## config.mk

```make
export PLATFORM = ihp-sg13g2
export DESIGN_NAME = uart_recv
export DESIGN_NICKNAME = d
export VERILOG_FILES = /design/src/rtl/uart_recv.sv
export SDC_FILE = /design/constraint.sdc
export NUM_CORES = 1
export LEC_CHECK = 0
export ABC_AREA = 1
export BUFFER_PORTS_ARGS = -buffer_cell sg13g2_buf_2
export CAP_MARGIN = 20
export CORE_MARGIN = 24
export CORE_UTILIZATION = 45
export CTS_CLUSTER_DIAMETER = 150
export DETAILED_ROUTE_END_ITERATION = 8
export PLACE_DENSITY = 0.73
export SLEW_MARGIN = 20
export SYNTH_ARGS = -nofsm -noshare
export SYNTH_HDL_FRONTEND = slang
export SYNTH_SLANG_ARGS = --single-unit
```

## constraint.sdc

```tcl
create_clock -name clk_uart16 -period 2.3 [get_ports clk_uart16]
set_input_delay 0.46 -clock clk_uart16 [delete_from_list [all_inputs] [get_ports clk_uart16]]
set_output_delay 0.46 -clock clk_uart16 [all_outputs]
set_load 0.01 [all_outputs]
```

## src/rtl/uart_recv.sv

```systemverilog
// 8N1 UART receiver on the 16x-baud clock. Each committed byte is handed to the
// consumer through a remote_st/local_st toggle pair; errors are sticky until acked.
module uart_recv #(
   parameter int OVERSAMPLE   = 16,
   parameter int SAMPLE_POINT = 7
) (
   input  logic       clk_uart16,
   input  logic       rst_n,
   input  logic       rx,
   input  logic       local_st,
   output logic [7:0] data,
   output logic       remote_st,
   output logic       overrun,
   output logic       frame_err,
   output logic       busy
);

   localparam int CNT_W = $clog2(OVERSAMPLE);
   localparam logic [CNT_W-1:0] CNT_LAST   = CNT_W'(OVERSAMPLE - 1);
   localparam logic [CNT_W-1:0] CNT_SAMPLE = CNT_W'(SAMPLE_POINT);

   typedef enum logic [2:0] {
      S_IDLE,
      S_START,
      S_DATA,
      S_STOP,
      S_BREAK
   } state_t;

   logic rx_meta_q, rx_s_q;
   logic ack_meta_q, ack_s_q, ack_d_q;

   state_t           state_q, state_d;
   logic [CNT_W-1:0] cnt_q, cnt_d;
   logic [2:0]       bit_idx_q, bit_idx_d;
   logic [7:0]       shreg_q, shreg_d;
   logic [7:0]       data_q, data_d;
   logic             remote_st_q, remote_st_d;
   logic             overrun_q, overrun_d;
   logic             frame_err_q, frame_err_d;

   logic ack_edge, pending;

   assign ack_edge = ack_s_q ^ ack_d_q;
   assign pending  = remote_st_q != ack_s_q;

   // rx idles high, so its synchroniser resets to 1 to avoid a fake start bit.
   always_ff @(posedge clk_uart16) begin
      if (!rst_n) begin
         rx_meta_q  <= 1'b1;
         rx_s_q     <= 1'b1;
         ack_meta_q <= 1'b0;
         ack_s_q    <= 1'b0;
         ack_d_q    <= 1'b0;
      end else begin
         rx_meta_q  <= rx;
         rx_s_q     <= rx_meta_q;
         ack_meta_q <= local_st;
         ack_s_q    <= ack_meta_q;
         ack_d_q    <= ack_s_q;
      end
   end

   always_comb begin
      state_d     = state_q;
      cnt_d       = cnt_q;
      bit_idx_d   = bit_idx_q;
      shreg_d     = shreg_q;
      data_d      = data_q;
      remote_st_d = remote_st_q;
      overrun_d   = overrun_q;
      frame_err_d = frame_err_q;

      // Clear first so an error raised by the FSM on the same edge takes priority.
      if (ack_edge) begin
         overrun_d   = 1'b0;
         frame_err_d = 1'b0;
      end

      case (state_q)
         S_IDLE: begin
            if (!rx_s_q) begin
               state_d = S_START;
               cnt_d   = '0;
            end
         end
         S_START: begin
            if (cnt_q == CNT_SAMPLE) begin
               cnt_d     = '0;
               bit_idx_d = '0;
               state_d   = rx_s_q ? S_IDLE : S_DATA;
            end else begin
               cnt_d = cnt_q + 1'b1;
            end
         end
         S_DATA: begin
            if (cnt_q == CNT_LAST) begin
               shreg_d   = {rx_s_q, shreg_q[7:1]};
               cnt_d     = '0;
               bit_idx_d = bit_idx_q + 3'd1;
               if (bit_idx_q == 3'd7) begin
                  state_d = S_STOP;
               end
            end else begin
               cnt_d = cnt_q + 1'b1;
            end
         end
         S_STOP: begin
            if (cnt_q == CNT_LAST) begin
               cnt_d = '0;
               if (!rx_s_q) begin
                  frame_err_d = 1'b1;
                  state_d     = S_BREAK;
               end else if (pending) begin
                  overrun_d = 1'b1;
                  state_d   = S_IDLE;
               end else begin
                  data_d      = shreg_q;
                  remote_st_d = ~remote_st_q;
                  state_d     = S_IDLE;
               end
            end else begin
               cnt_d = cnt_q + 1'b1;
            end
         end
         S_BREAK: begin
            if (rx_s_q) begin
               state_d = S_IDLE;
            end
         end
         default: begin
            state_d = S_IDLE;
         end
      endcase
   end

   always_ff @(posedge clk_uart16) begin
      if (!rst_n) begin
         state_q     <= S_IDLE;
         cnt_q       <= '0;
         bit_idx_q   <= '0;
         shreg_q     <= '0;
         data_q      <= '0;
         remote_st_q <= 1'b0;
         overrun_q   <= 1'b0;
         frame_err_q <= 1'b0;
      end else begin
         state_q     <= state_d;
         cnt_q       <= cnt_d;
         bit_idx_q   <= bit_idx_d;
         shreg_q     <= shreg_d;
         data_q      <= data_d;
         remote_st_q <= remote_st_d;
         overrun_q   <= overrun_d;
         frame_err_q <= frame_err_d;
      end
   end

   assign data      = data_q;
   assign remote_st = remote_st_q;
   assign overrun   = overrun_q;
   assign frame_err = frame_err_q;
   assign busy      = state_q != S_IDLE;

endmodule

```

# Yosys cells after proc, flatten, opt, wreduce, memory -nomap -nowiden

Cells that the tools add are included.

Bits in registers: 34
Output and inout bits: 12
Logic and storage cells: 67

Add/sub/neg operators: 2
Equality and inequality tests: 14
Multiplexer cells: 25
Bitwise gates (word level): 3
Reductions and logical operators: 10

Operators with widths:

| kind                                                             | count |
|---|---|
| 3-bit 2-to-1 mux                                                 | 9 |
| 3-bit one-hot mux with 5 select lines                            | 1 |
| 4-bit 2-to-1 mux                                                 | 3 |
| 2-bit inequality test (second input constant)                    | 6 |
| 4-bit one-hot mux with 3 select lines                            | 1 |
| 1-bit 2-to-1 mux                                                 | 9 |
| 3-bit by 2-bit == test with 1-bit output (second input constant) | 2 |
| 3-bit == test (second input constant)                            | 2 |
| 3-bit one-hot mux with 2 select lines                            | 1 |
| 6-bit AND reduction                                              | 1 |
| 3-bit nonzero test                                               | 2 |
| 4-bit by 1-bit adder with 4-bit output (second input constant)   | 1 |
| 4-bit by 3-bit == test with 1-bit output (second input constant) | 1 |
| 4-bit == test (second input constant)                            | 1 |
| 2-bit AND reduction                                              | 2 |
| 4-bit AND reduction                                              | 1 |
| 3-bit by 1-bit adder with 3-bit output (second input constant)   | 1 |
| 3-bit by 1-bit == test with 1-bit output (second input constant) | 1 |
| 3-bit zero test                                                  | 1 |
| 3-bit AND reduction                                              | 1 |
| 2-bit 2-to-1 mux                                                 | 1 |
| 1-bit NOT                                                        | 2 |
| 2-bit nonzero test                                               | 1 |
| 2-bit OR reduction                                               | 1 |
| 2 further kinds                                                  | 2 |

# Logic depth before layout (Yosys ltp)

Gate-level depths: netlist (run 1).

Depth after elaboration: 6
Depth in mapped cells: 9
Gate-level depth less buffers: 9

# Worst setup path after synthesis (run 1)

OpenSTA, ideal clock, no wires.

Path type: input -> register
Start: input rst_n
End: register shreg_q[6]
Arrival time: 886 ps
Required time: 2176 ps
Path slack: 1290 ps
Stages: 4
Path buffers: 2
Cells stage by stage: buf_1 buf_1 o21ai_1 a21oi_1

RTL lines:

| item                   | line | text |
|---|---|---|
| start: declaration     | 8    | `input logic rst_n,` |
| end signal: assignment | 151  | `shreg_q <= shreg_d;` |
| end: declaration       | 36   | `logic [7:0] shreg_q, shreg_d;` |

# Worst setup path in the final report (run 1)

Start: register state_q[2]
End: output busy

Longest elaborated chain between the ends: 1

RTL lines:

| item                     | line | text |
|---|---|---|
| start: declaration       | 33   | `state_t state_q, state_d;` |
| start signal: assignment | 148  | `state_q <= state_d;` |
| 3-bit nonzero test       | 163  | `assign busy = state_q != S_IDLE;` |
| end: declaration         | 15   | `output logic busy` |

Every way passes these cells.

==> flow_summary.toml, run 1 <==
[run_status]
run_status = "completed"

[detailed_routing]
initialDrtViolationCount = 43
postRouteAntennaNets = 0
drc_errors = 0
via_count = 1236
avgRoutedWirePerCell_um = 17.0
detail_route.first_pass.iterations = 6
viasPerCell = 5.07
route.final.wire_length_mm = 4.15

[worst_setup_path]
timing.reg2reg.setup_slack_ns = 1.16
timing.critical_path.fanout_max = 4
worstPathCellList = "nor2_1 -> nand2_1 -> buf_2"
critical_path.slowest_cell = "sg13g2_dfrbpq_1"
timing.critical_path.from_type = "flip-flop"
arrival_time_at_the_worst_endpoint_ns = 0.84
worstSetupPathType = "reg -> out"
end_kind = "primary output"
required_time_worst_endpoint_ns = 1.84
critPathMaxStageDelay_ns = 0.23

[cts]
cts_resized = 0
post-cts-setup-buffers = 0
number_of_clock_sinks = 34
cts-buffers-inserted = 9
cts_tree = "built"
worst_setup_hold_path_clk_slew_ns = 0.04
clkLatencyLatePin_ns = 0.22
ctsHoldBuffers = 0
clock_path_buffers = 2
cts.htree.levels = 3
clock_tree.root_cell = "sg13g2_buf_4"

[sta]
finalHoldViolations = 0
fmax_mhz = 769
grt_setup_unrepaired = "false"
final.setup.worst_slack_ns = 0.999
fin_skew_ns = 0.00392
fin_hold_ws_ns = 0.262
fin_setup_tns_ns = 0
report.final.setup_viol = 0
tightest_slew_ns = 0.196
timing_max_transition_violations_final = 0
timing.final.crit_share_pct = 56.6
slew_headroom_pct = 92.2
timing.final.crit_period_ns = 1.30
number_of_max_fanout_violations_in_the_final_report = 0

[placed_design]
placed_cell_area_sq_um = 3270
detailedPlace.worstSlack_ns = 1.06
final_weighted_congestion_of_routability_driven_global_placement = 0.451
portBuffers = 15
place.detailed.hpwl_mm = 3.21
post-place-cells = 229

[global_route]
number_of_antenna_violations_at_the_first_check_in_global_routing = 0
pin_count_of_the_biggest_net_entering_global_routing = 9
grtUsageTotal_pct = 3.88
first_global_vias = 1251
global_route.overflow_total = 0
grt_first_pass_wirelength_mm = 6.88

[synthesis]
syn-cell-area_sq_um = 2910
synth_top_area_share_pct = 57.3
synthDistinctLibCells = 23
postSynthAreaPerCell_sq_um = 16.2
synth-seq-area-share_pct = 57.3
yosys_warnings = 1
synth_area_leader = "sg13g2_dfrbpq_1"
yosys-top-cells-area = "sg13g2_dfrbpq_1 57%, sg13g2_a21oi_1 6.9%, sg13g2_o21ai_1 5.6%, sg13g2_nand2_1 4.5%, sg13g2_nor2_1 4.0%"
synth_seq_cells = 34
syn-instance-count = 179

[hold_path]
hp-class = "reg -> reg"

[final_layout]
drive_above_1_share_pct = 15.2
design_area_final_sq_um = 3440
finish.cell_count_without_fillers = 244
mostFrequentLayoutCells = "34 x sg13g2_dfrbpq_1, 34 x sg13g2_tiehi, 27 x sg13g2_inv_1"
finish.net_count = 244
fin_util_pct = 56.7
insertedDiodeCount = 0
syn2layout_area_growth_pct = 18.2

[flow_run]
cap_violations = 0

[floorplan]
floorplan.die.height_um = 128
dieArea_sq_um = 16500
initial_core_util_pct = 48.0
ios = 16
die_w_um = 128
tap-cell-count = 0
floorplan.rows = 20
coreArea_sq_um = 6060

[power_and_ir_drop]
design_power_total_mw = 1.46
pwr_density_cell_nw_per_um2 = 424
worst_vdd_drop_v = 0.00904
cellLeakagePower_nw = 175
[report_power, final]
group / internal [mW] / switching, mW
Combinational: 0.112 / 0.176
Clock: 0.151 / 0.139
Sequential: 0.853 / 0.0265
Total: 1.12 / 0.341
[critical path: cells and delay by family, from the launching register on]
| kind | cells | cell delay, ns |
|---|---|---|
| buffers and inverters | 1 | 0.12 |
| DFF | 1 | 0.23 |
| and+or+nand+nor | 2 | 0.27 |
[worst paths after layout]
path / from / end / cells past startpoint
hold reg to reg: ack_meta_q$_SDFF_PN0_ / ack_s_q$_SDFF_PN0_ / 2
setup reg to reg: state_q[2]$_SDFFE_PN0P_ / data[5]$_SDFFE_PN0P_ / 8
setup / recovery: state_q[2]$_SDFFE_PN0P_ / busy / 3
hold / removal: ack_meta_q$_SDFF_PN0_ / ack_s_q$_SDFF_PN0_ / 2
[registers in the layout, summed over array words and instances, names as in the netlist]
signal      flops
ack_d_q         1
ack_meta_q      1
ack_s_q         1
bit_idx_q       3
cnt_q           4
data            8
frame_err       1
overrun         1
remote_st       1
rx_meta_q       1
rx_s_q          1
shreg_q         8
state_q         3
[Yosys cell counts (all sizes together)]
cell,number
tiehi,1
nor3,8
nand2,23
dfrbpq,34
nand2b,5
buf,5
nand3,10
a21oi,24
o21ai,18
inv,23
nor2b,9
nor2,17
xnor2,2
[area by class of cell]
cell class                      instances  area, sq um
Clock inverter                          6         32.7
Fill cell                             352         2620
Multi-Input combinational cell        116         1040
Inverter                               23          132
Tie cell                               34          247
Sequential cell                        34         1670
Clock buffer                            9          131
Timing Repair Buffer                   22          187
[logic make-up after synthesis]
| kind of cell | Yosys count | share of synthesized area [%] |
|---|---|---|
| AND/OR/NAND/NOR | 72 | 21.3 |
| AO/OA/AOI/OAI | 42 | 13.5 |
| flip-flops | 34 | 57.3 |
| buffers and inverters | 28 | 6.67 |
| XOR/XNOR | 2 | 0.998 |
| other | 1 | 0.250 |
[routing by layer]
metal	vias up	GRT usage (%)	share of wire [%]	wire, um
Metal3	10	6.32	46	1930
Metal4	0	0	0.58	24
Metal1	700	-	-	-
Metal2	526	9.57	53	2200
Metal5	-	0	0	0
Note: power is estimated with default switching activity, not from simulation.
==> run 2, diff against run 1 <==
--- a/config.mk
+++ b/config.mk
@@ -5,7 +5,7 @@
 export SDC_FILE = /design/constraint.sdc
 export NUM_CORES = 1
 export LEC_CHECK = 0
-export ABC_AREA = 1
+export ABC_AREA = 0
 export BUFFER_PORTS_ARGS = -buffer_cell sg13g2_buf_2
 export CAP_MARGIN = 20
 export CORE_MARGIN = 24
==> constraint.sdc (replaced) <==
create_clock -name clk_uart16 -period 1.3 [get_ports clk_uart16]
set_input_delay 0.26 -clock clk_uart16 [delete_from_list [all_inputs] [get_ports clk_uart16]]
set_output_delay 0.26 -clock clk_uart16 [all_outputs]
set_load 0.01 [all_outputs]
==> flow_summary.toml, run 2 <==
[run_status]
run_status = "completed"

[detailed_routing]
drc_errors = 0
route.final.wire_length_mm = 4.66
postRouteAntennaNets = 0
wire_length_on_metal2_mm = 2.47
routed-wl-metal4_um = 125
wl_metal3_mm = 2.05
detail_route.first_pass.iterations = 4
initialDrtViolationCount = 81
avgRoutedWirePerCell_um = 18.6
viasPerCell = 5.35
via_count = 1344

[final_layout]
finish.net_count = 251
design_area_final_sq_um = 3570
mostFrequentLayoutCells = "34 x sg13g2_dfrbpq_1, 34 x sg13g2_tiehi, 23 x sg13g2_nand2_1"
fin_util_pct = 57.8
syn2layout_area_growth_pct = 18.9
drive_above_1_share_pct = 11.6
fillCellCount = 335
insertedDiodeCount = 0

[synthesis]
synth_area_leader = "sg13g2_dfrbpq_1"
postSynthAreaPerCell_sq_um = 16.9
synth_top_area_share_pct = 55.5
most_repeated_cell_in_the_gate_level_netlist_after_synthesis = "sg13g2_dfrbpq_1"
syn-cell-area_sq_um = 3000
dominantRegCellSynth = "sg13g2_dfrbpq_1"
synth-seq-area-share_pct = 55.5
yosys-top-cells-area = "sg13g2_dfrbpq_1 56%, sg13g2_nand2b_1 6.3%, sg13g2_a21oi_1 5.7%, sg13g2_nand2_1 5.6%, sg13g2_nor2_1 3.9%"
synthDistinctLibCells = 27
syn-instance-count = 178
yosys_warnings = 1
post_synth_most_frequent_cells = "34 x sg13g2_dfrbpq_1, 23 x sg13g2_nand2_1, 21 x sg13g2_nand2b_1, 19 x sg13g2_a21oi_1, 16 x sg13g2_nor2_1"
synth_seq_cells = 34

[power_and_ir_drop]
cellLeakagePower_nw = 176
pwr_density_cell_nw_per_um2 = 559
power.share.switching_pct = 14.6
power.internal_mw = 1.70
clockPowerShare_pct = 25.7
pwr-share-comb_pct = 2.9
net-switching-power_mw = 0.291
seq_power_share_pct = 71.4
worst_vdd_drop_v = 0.00678

[sta]
slew_headroom_pct = 89.4
timing.final.crit_period_ns = 1.17
fin_hold_ws_ns = 0.189
fin_setup_tns_ns = 0
timing.final.crit_share_pct = 89.7
timing_max_transition_violations_final = 0
tightest_slew_ns = 0.265
report.final.setup_viol = 0
fin_skew_ns = 0.00248
final.setup.worst_slack_ns = 0.133
finalHoldViolations = 0
grt_setup_unrepaired = "false"
number_of_max_fanout_violations_in_the_final_report = 0
fmax_mhz = 857

[worst_setup_path]
required_time_worst_endpoint_ns = 1.37
critPathMaxStageDelay_ns = 0.25
critical_path.slowest_cell = "sg13g2_dfrbpq_1"
worstPathBufferInverterCount = 1
arrival_time_at_the_worst_endpoint_ns = 1.24
timing.critical_path.fanout_max = 7
timing.critical_path.from_type = "flip-flop"
worstPathCellList = "nand4_1 -> buf_2 -> nor3_1 -> a22oi_1 -> a221oi_1"
worstSetupPathType = "reg -> reg"
timing.critical_path.max_delay_family = "simple AND/OR/NAND/NOR gates"
end_kind = "flip-flop"

[floorplan]
floorplan.rows = 20
floorplan.die.height_um = 130
initial_core_util_pct = 48.6
tap-cell-count = 0
dieArea_sq_um = 16800
coreArea_sq_um = 6170
ios = 16
die_w_um = 130

[cts]
clkLatencyLatePin_ns = 0.22
number_of_clock_sinks = 34
cts_tree = "built"
clock_tree.root_cell = "sg13g2_buf_4"
cts.htree.levels = 3
worst_setup_hold_path_clk_slew_ns = 0.04
clock_path_buffers = 2
cts_resized = 0
cts-buffers-inserted = 9

[flow_run]
cap_violations = 0

[placed_design]
portBuffers = 15
placed_cell_area_sq_um = 3390
detailedPlace.worstSlack_ns = 0.0949
place.detailed.hpwl_mm = 3.42
final_weighted_congestion_of_routability_driven_global_placement = 0.448

[hold_path]
hp-class = "in -> reg"

[global_route]
global_route.overflow_total = 0
first_global_vias = 1282
grt_first_pass_wirelength_mm = 7.55
pin_count_of_the_biggest_net_entering_global_routing = 9
number_of_antenna_violations_at_the_first_check_in_global_routing = 0
grtUsageTotal_pct = 3.99
-- run 2: path summary, 6_finish.rpt --
kind                    startpoint                     to  slack, ns  cells after the start
max          cnt_q[2]$_SDFFE_PN0P_     overrun$_SDFF_PN0_       0.13                      5
min                       local_st  ack_meta_q$_SDFF_PN0_       0.19                      2
max reg2reg  cnt_q[2]$_SDFFE_PN0P_     overrun$_SDFF_PN0_       0.13                      5
min reg2reg  ack_meta_q$_SDFF_PN0_     ack_s_q$_SDFF_PN0_       0.26                      1
-- run 2: repair_timing --
item                                    4_1_cts  5_1_grt
hold buffers                                  0        0
setup buffers                                 0        1
endpoints found under the setup margin        0        6
-- run 2: final cells by class --
cell class                 instances  area (sq um)  share of cell area, %
clock buffer                       9           131                   3.66
multi-input combinational        124          1160                   32.5
sequential                        34          1670                   46.7
tie                               34           247                   6.92
timing repair buffer              33           272                   7.63
inverter                          11          59.9                   1.68
clock inverter                     6          32.7                  0.916
-- run 2: metrics by stage --
stage | std cells | total power [mW]
after floorplan | 211 | 1.48
after global placement | 235 | 1.50
after detailed placement | 235 | 1.50
after CTS | 250 | 2.02
after global routing | 251 | 2.08
final | 251 | 2.00
-- run 2: power groups by stage --
| stage | Combinational, mW | Sequential (mW) | Clock [mW] |
|---|---|---|---|
| after floorplan | 0.0408 | 1.44 | 0 |
| after global placement | 0.0551 | 1.44 | 0 |
| after detailed placement | 0.0554 | 1.44 | 0 |
| after CTS | 0.0557 | 1.42 | 0.540 |
| after global routing | 0.0647 | 1.42 | 0.590 |
| final | 0.0570 | 1.43 | 0.513 |
-- run 2: layer usage --
layer | up-vias | track usage, % | part of all wire [%]
Metal1 | 738 | - | -
Metal2 | 570 | 10.0 | 53
Metal3 | 31 | 6.35 | 44
Metal4 | 5 | 0 | 2.7
Metal5 | - | 0 | 0.17
-- run 2: cell families after synthesis --
kind of cell | share of synthesized area, %
AO/OA/AOI/OAI | 11.8
XOR/XNOR | 0.967
buffers and inverters | 5.62
flip-flops | 55.5
multiplexers | 1.87
other | 0.242
AND/OR/NAND/NOR | 24.0
-- run 2: worst reg2reg max path, stage by stage, from the launching register on --
cell and delay, ns:
sg13g2_dfrbpq_1 0.25, sg13g2_nand4_1 0.13, sg13g2_buf_2 0.13, sg13g2_nor3_1 0.21, sg13g2_a22oi_1 0.11, sg13g2_a221oi_1 0.18
==> run 3, diff against run 2 <==
--- a/config.mk
+++ b/config.mk
@@ -10,7 +10,6 @@
 export CAP_MARGIN = 20
 export CORE_MARGIN = 24
 export CORE_UTILIZATION = 45
-export CTS_CLUSTER_DIAMETER = 150
 export DETAILED_ROUTE_END_ITERATION = 8
 export PLACE_DENSITY = 0.73
 export SLEW_MARGIN = 20
==> constraint.sdc (replaced) <==
create_clock -name clk_uart16 -period 1.1 [get_ports clk_uart16]
set_input_delay 0.22 -clock clk_uart16 [delete_from_list [all_inputs] [get_ports clk_uart16]]
set_output_delay 0.22 -clock clk_uart16 [all_outputs]
set_load 0.01 [all_outputs]
==> flow_summary.toml, run 3 (synthesis results as in run 2) <==
[cts]
clock_tree.root_cell = "sg13g2_buf_4"
cts_tree = "built"
worst_setup_hold_path_clk_slew_ns = 0.04
post-cts-setup-buffers = 0
cts.htree.levels = 3
clkLatencyLatePin_ns = 0.23
number_of_clock_sinks = 34
clock_path_buffers = 2
cts-buffers-inserted = 9

[floorplan]
initial_core_util_pct = 48.6
floorplan.die.height_um = 130
floorplan.rows = 20
coreArea_sq_um = 6170
die_w_um = 130
dieArea_sq_um = 16800
ios = 16
tap-cell-count = 0

[global_route]
number_of_antenna_violations_at_the_first_check_in_global_routing = 0
global_route_metal4_utilization_pct = 0.0797
metal2_track_demand_over_resource_in_global_routing_pct = 11.3
grt_util_metal3_pct = 6.47
global_route.overflow_total = 0
grt.busiest_layer = "Metal2"
grtUsageTotal_pct = 4.33
grt_first_pass_wirelength_mm = 8.19
first_global_vias = 1368
pin_count_of_the_biggest_net_entering_global_routing = 9

[placed_design]
place.detailed.hpwl_mm = 3.84
placed_cell_area_sq_um = 3450
post-place-cells = 242
final_weighted_congestion_of_routability_driven_global_placement = 0.453
detailedPlace.worstSlack_ns = 0.0191
portBuffers = 15

[detailed_routing]
avgRoutedWirePerCell_um = 19.7
postRouteAntennaNets = 0
viasPerCell = 5.28
detail_route.first_pass.iterations = 4
route.final.wire_length_mm = 5.07
via_count = 1356
drc_errors = 0
initialDrtViolationCount = 96

[worst_setup_path]
critical_path_s_most_frequent_cell = "sg13g2_buf_2"
cp_startpoint = "cnt_q[0]$_SDFFE_PN0P_"
required_time_worst_endpoint_ns = 1.21
critical_path.slowest_cell = "sg13g2_dfrbpq_1"
timing.reg2reg.setup_slack_ns = 0.02
end_kind = "flip-flop"
worstSetupPathType = "reg -> reg"
timing.critical_path.from_type = "flip-flop"
timing.critical_path.fanout_max = 7
arrival_time_at_the_worst_endpoint_ns = 1.18
worstReg2RegEnd = "data[3]$_SDFFE_PN0P_"
reg2reg_from = "cnt_q[0]$_SDFFE_PN0P_"
worstPathCellList = "nand4_1 -> buf_2 -> nor4_2 -> buf_2 -> nand2b_1 -> a21oi_1"
timing.critical_path.max_delay_family = "simple AND/OR/NAND/NOR gates"
worstPathBufferInverterCount = 2
critPathMaxStageDelay_ns = 0.19
reg2regPathDepth = 6

[power_and_ir_drop]
worst_vdd_drop_v = 0.00361
pwr_density_cell_nw_per_um2 = 649
cellLeakagePower_nw = 168
design_power_total_mw = 2.39

[sta]
tightest_slew_ns = 0.188
final.setup.worst_slack_ns = 0.0217
fin_skew_ns = 0.00580
fmax_mhz = 927
number_of_max_fanout_violations_in_the_final_report = 0
finalHoldViolations = 0
grt_setup_unrepaired = "true"
timing.final.crit_share_pct = 98.0
slew_headroom_pct = 92.5
timing_max_transition_violations_final = 0
timing.final.crit_period_ns = 1.08
report.final.setup_viol = 0

[final_layout]
drive_above_1_share_pct = 17.1
finish.cell_count_without_fillers = 257
mostFrequentLayoutCells = "34 x sg13g2_dfrbpq_1, 34 x sg13g2_tiehi, 24 x sg13g2_buf_2"
syn2layout_area_growth_pct = 22.6
finish.net_count = 257
design_area_final_sq_um = 3680
insertedDiodeCount = 0

[hold_path]
holdPathStages = 2
worstHoldEndpoint = "ack_meta_q$_SDFF_PN0_"
hp-class = "in -> reg"
timing.hold.worst.start = "local_st"

[run_status]
run_status = "completed"

[flow_run]
cap_violations = 0
## run 3: cell count changes in the layout (fill, tap and decap cells not counted)
cell and delta:
sg13g2_buf_8 +1, sg13g2_nor2_1 -1, sg13g2_nand2_2 +3, sg13g2_nand2b_1 -1, sg13g2_nand2_1 -3, sg13g2_a21oi_2 +1
sg13g2_a21oi_1 -1, sg13g2_buf_2 +6, sg13g2_nor3_2 +2, sg13g2_nor2_2 +1, sg13g2_nor3_1 -2, sg13g2_nand2b_2 +1
sg13g2_buf_1 -1
## run 3: repair_timing
action	CTS	global route
hold buffers	0	0
pin swaps	0	3
setup endpoints to repair	1	19
gates resized for setup	0	17
## run 3: power breakdown
group          switching [mW]  total (mW)  internal (mW)
clock network           0.318       0.634          0.316
registers             0.00421        1.68           1.68
logic                  0.0507      0.0725         0.0218
## run 3: layout make-up
| type | count | area, sq um |
|---|---|---|
| clock inverter | 6 | 32.7 |
| sequential | 34 | 1670 |
| timing repair buffer | 39 | 343 |
| inverter | 11 | 59.9 |
| fill | 337 | 2490 |
| clock buffer | 9 | 131 |
| tie | 34 | 247 |
| multi-input combinational | 124 | 1200 |
## run 3: worst reg2reg max path: stages (launching register included)
cell             delay (ns)
sg13g2_dfrbpq_1        0.19
sg13g2_nand4_1         0.17
sg13g2_buf_2           0.14
sg13g2_nor4_2          0.15
sg13g2_buf_2           0.16
sg13g2_nand2b_1        0.09
sg13g2_a21oi_1         0.06
## run 3: layer usage
metal	wire length [um]	part of all wire, %
Metal4	72	1.4
Metal2	2870	57
Metal5	0	0
Metal3	2130	42
## run 3: worst max path at each step
stage                              end  cells after the start
2_1_floorplan     data[6]$_SDFFE_PN0P_                      5
3_3_place_gp   shreg_q[4]$_SDFFE_PN0P_                      6
3_5_place_dp   shreg_q[4]$_SDFFE_PN0P_                      6
4_1_cts        shreg_q[4]$_SDFFE_PN0P_                      6
5_1_grt           data[2]$_SDFFE_PN0P_                      6
6_report          data[3]$_SDFFE_PN0P_                      6
## run 3: metrics by stage
stage | TNS [ns] | util, % | hold WS, ns
global placement | 0 | 55.9 | 0.251
floorplan | 0 | - | 0.249
global route | -0.605 | 59.6 | 0.124
CTS | -0.00386 | 58.5 | 0.134
finish | 0 | 59.6 | 0.138
detailed placement | 0 | 55.9 | 0.251
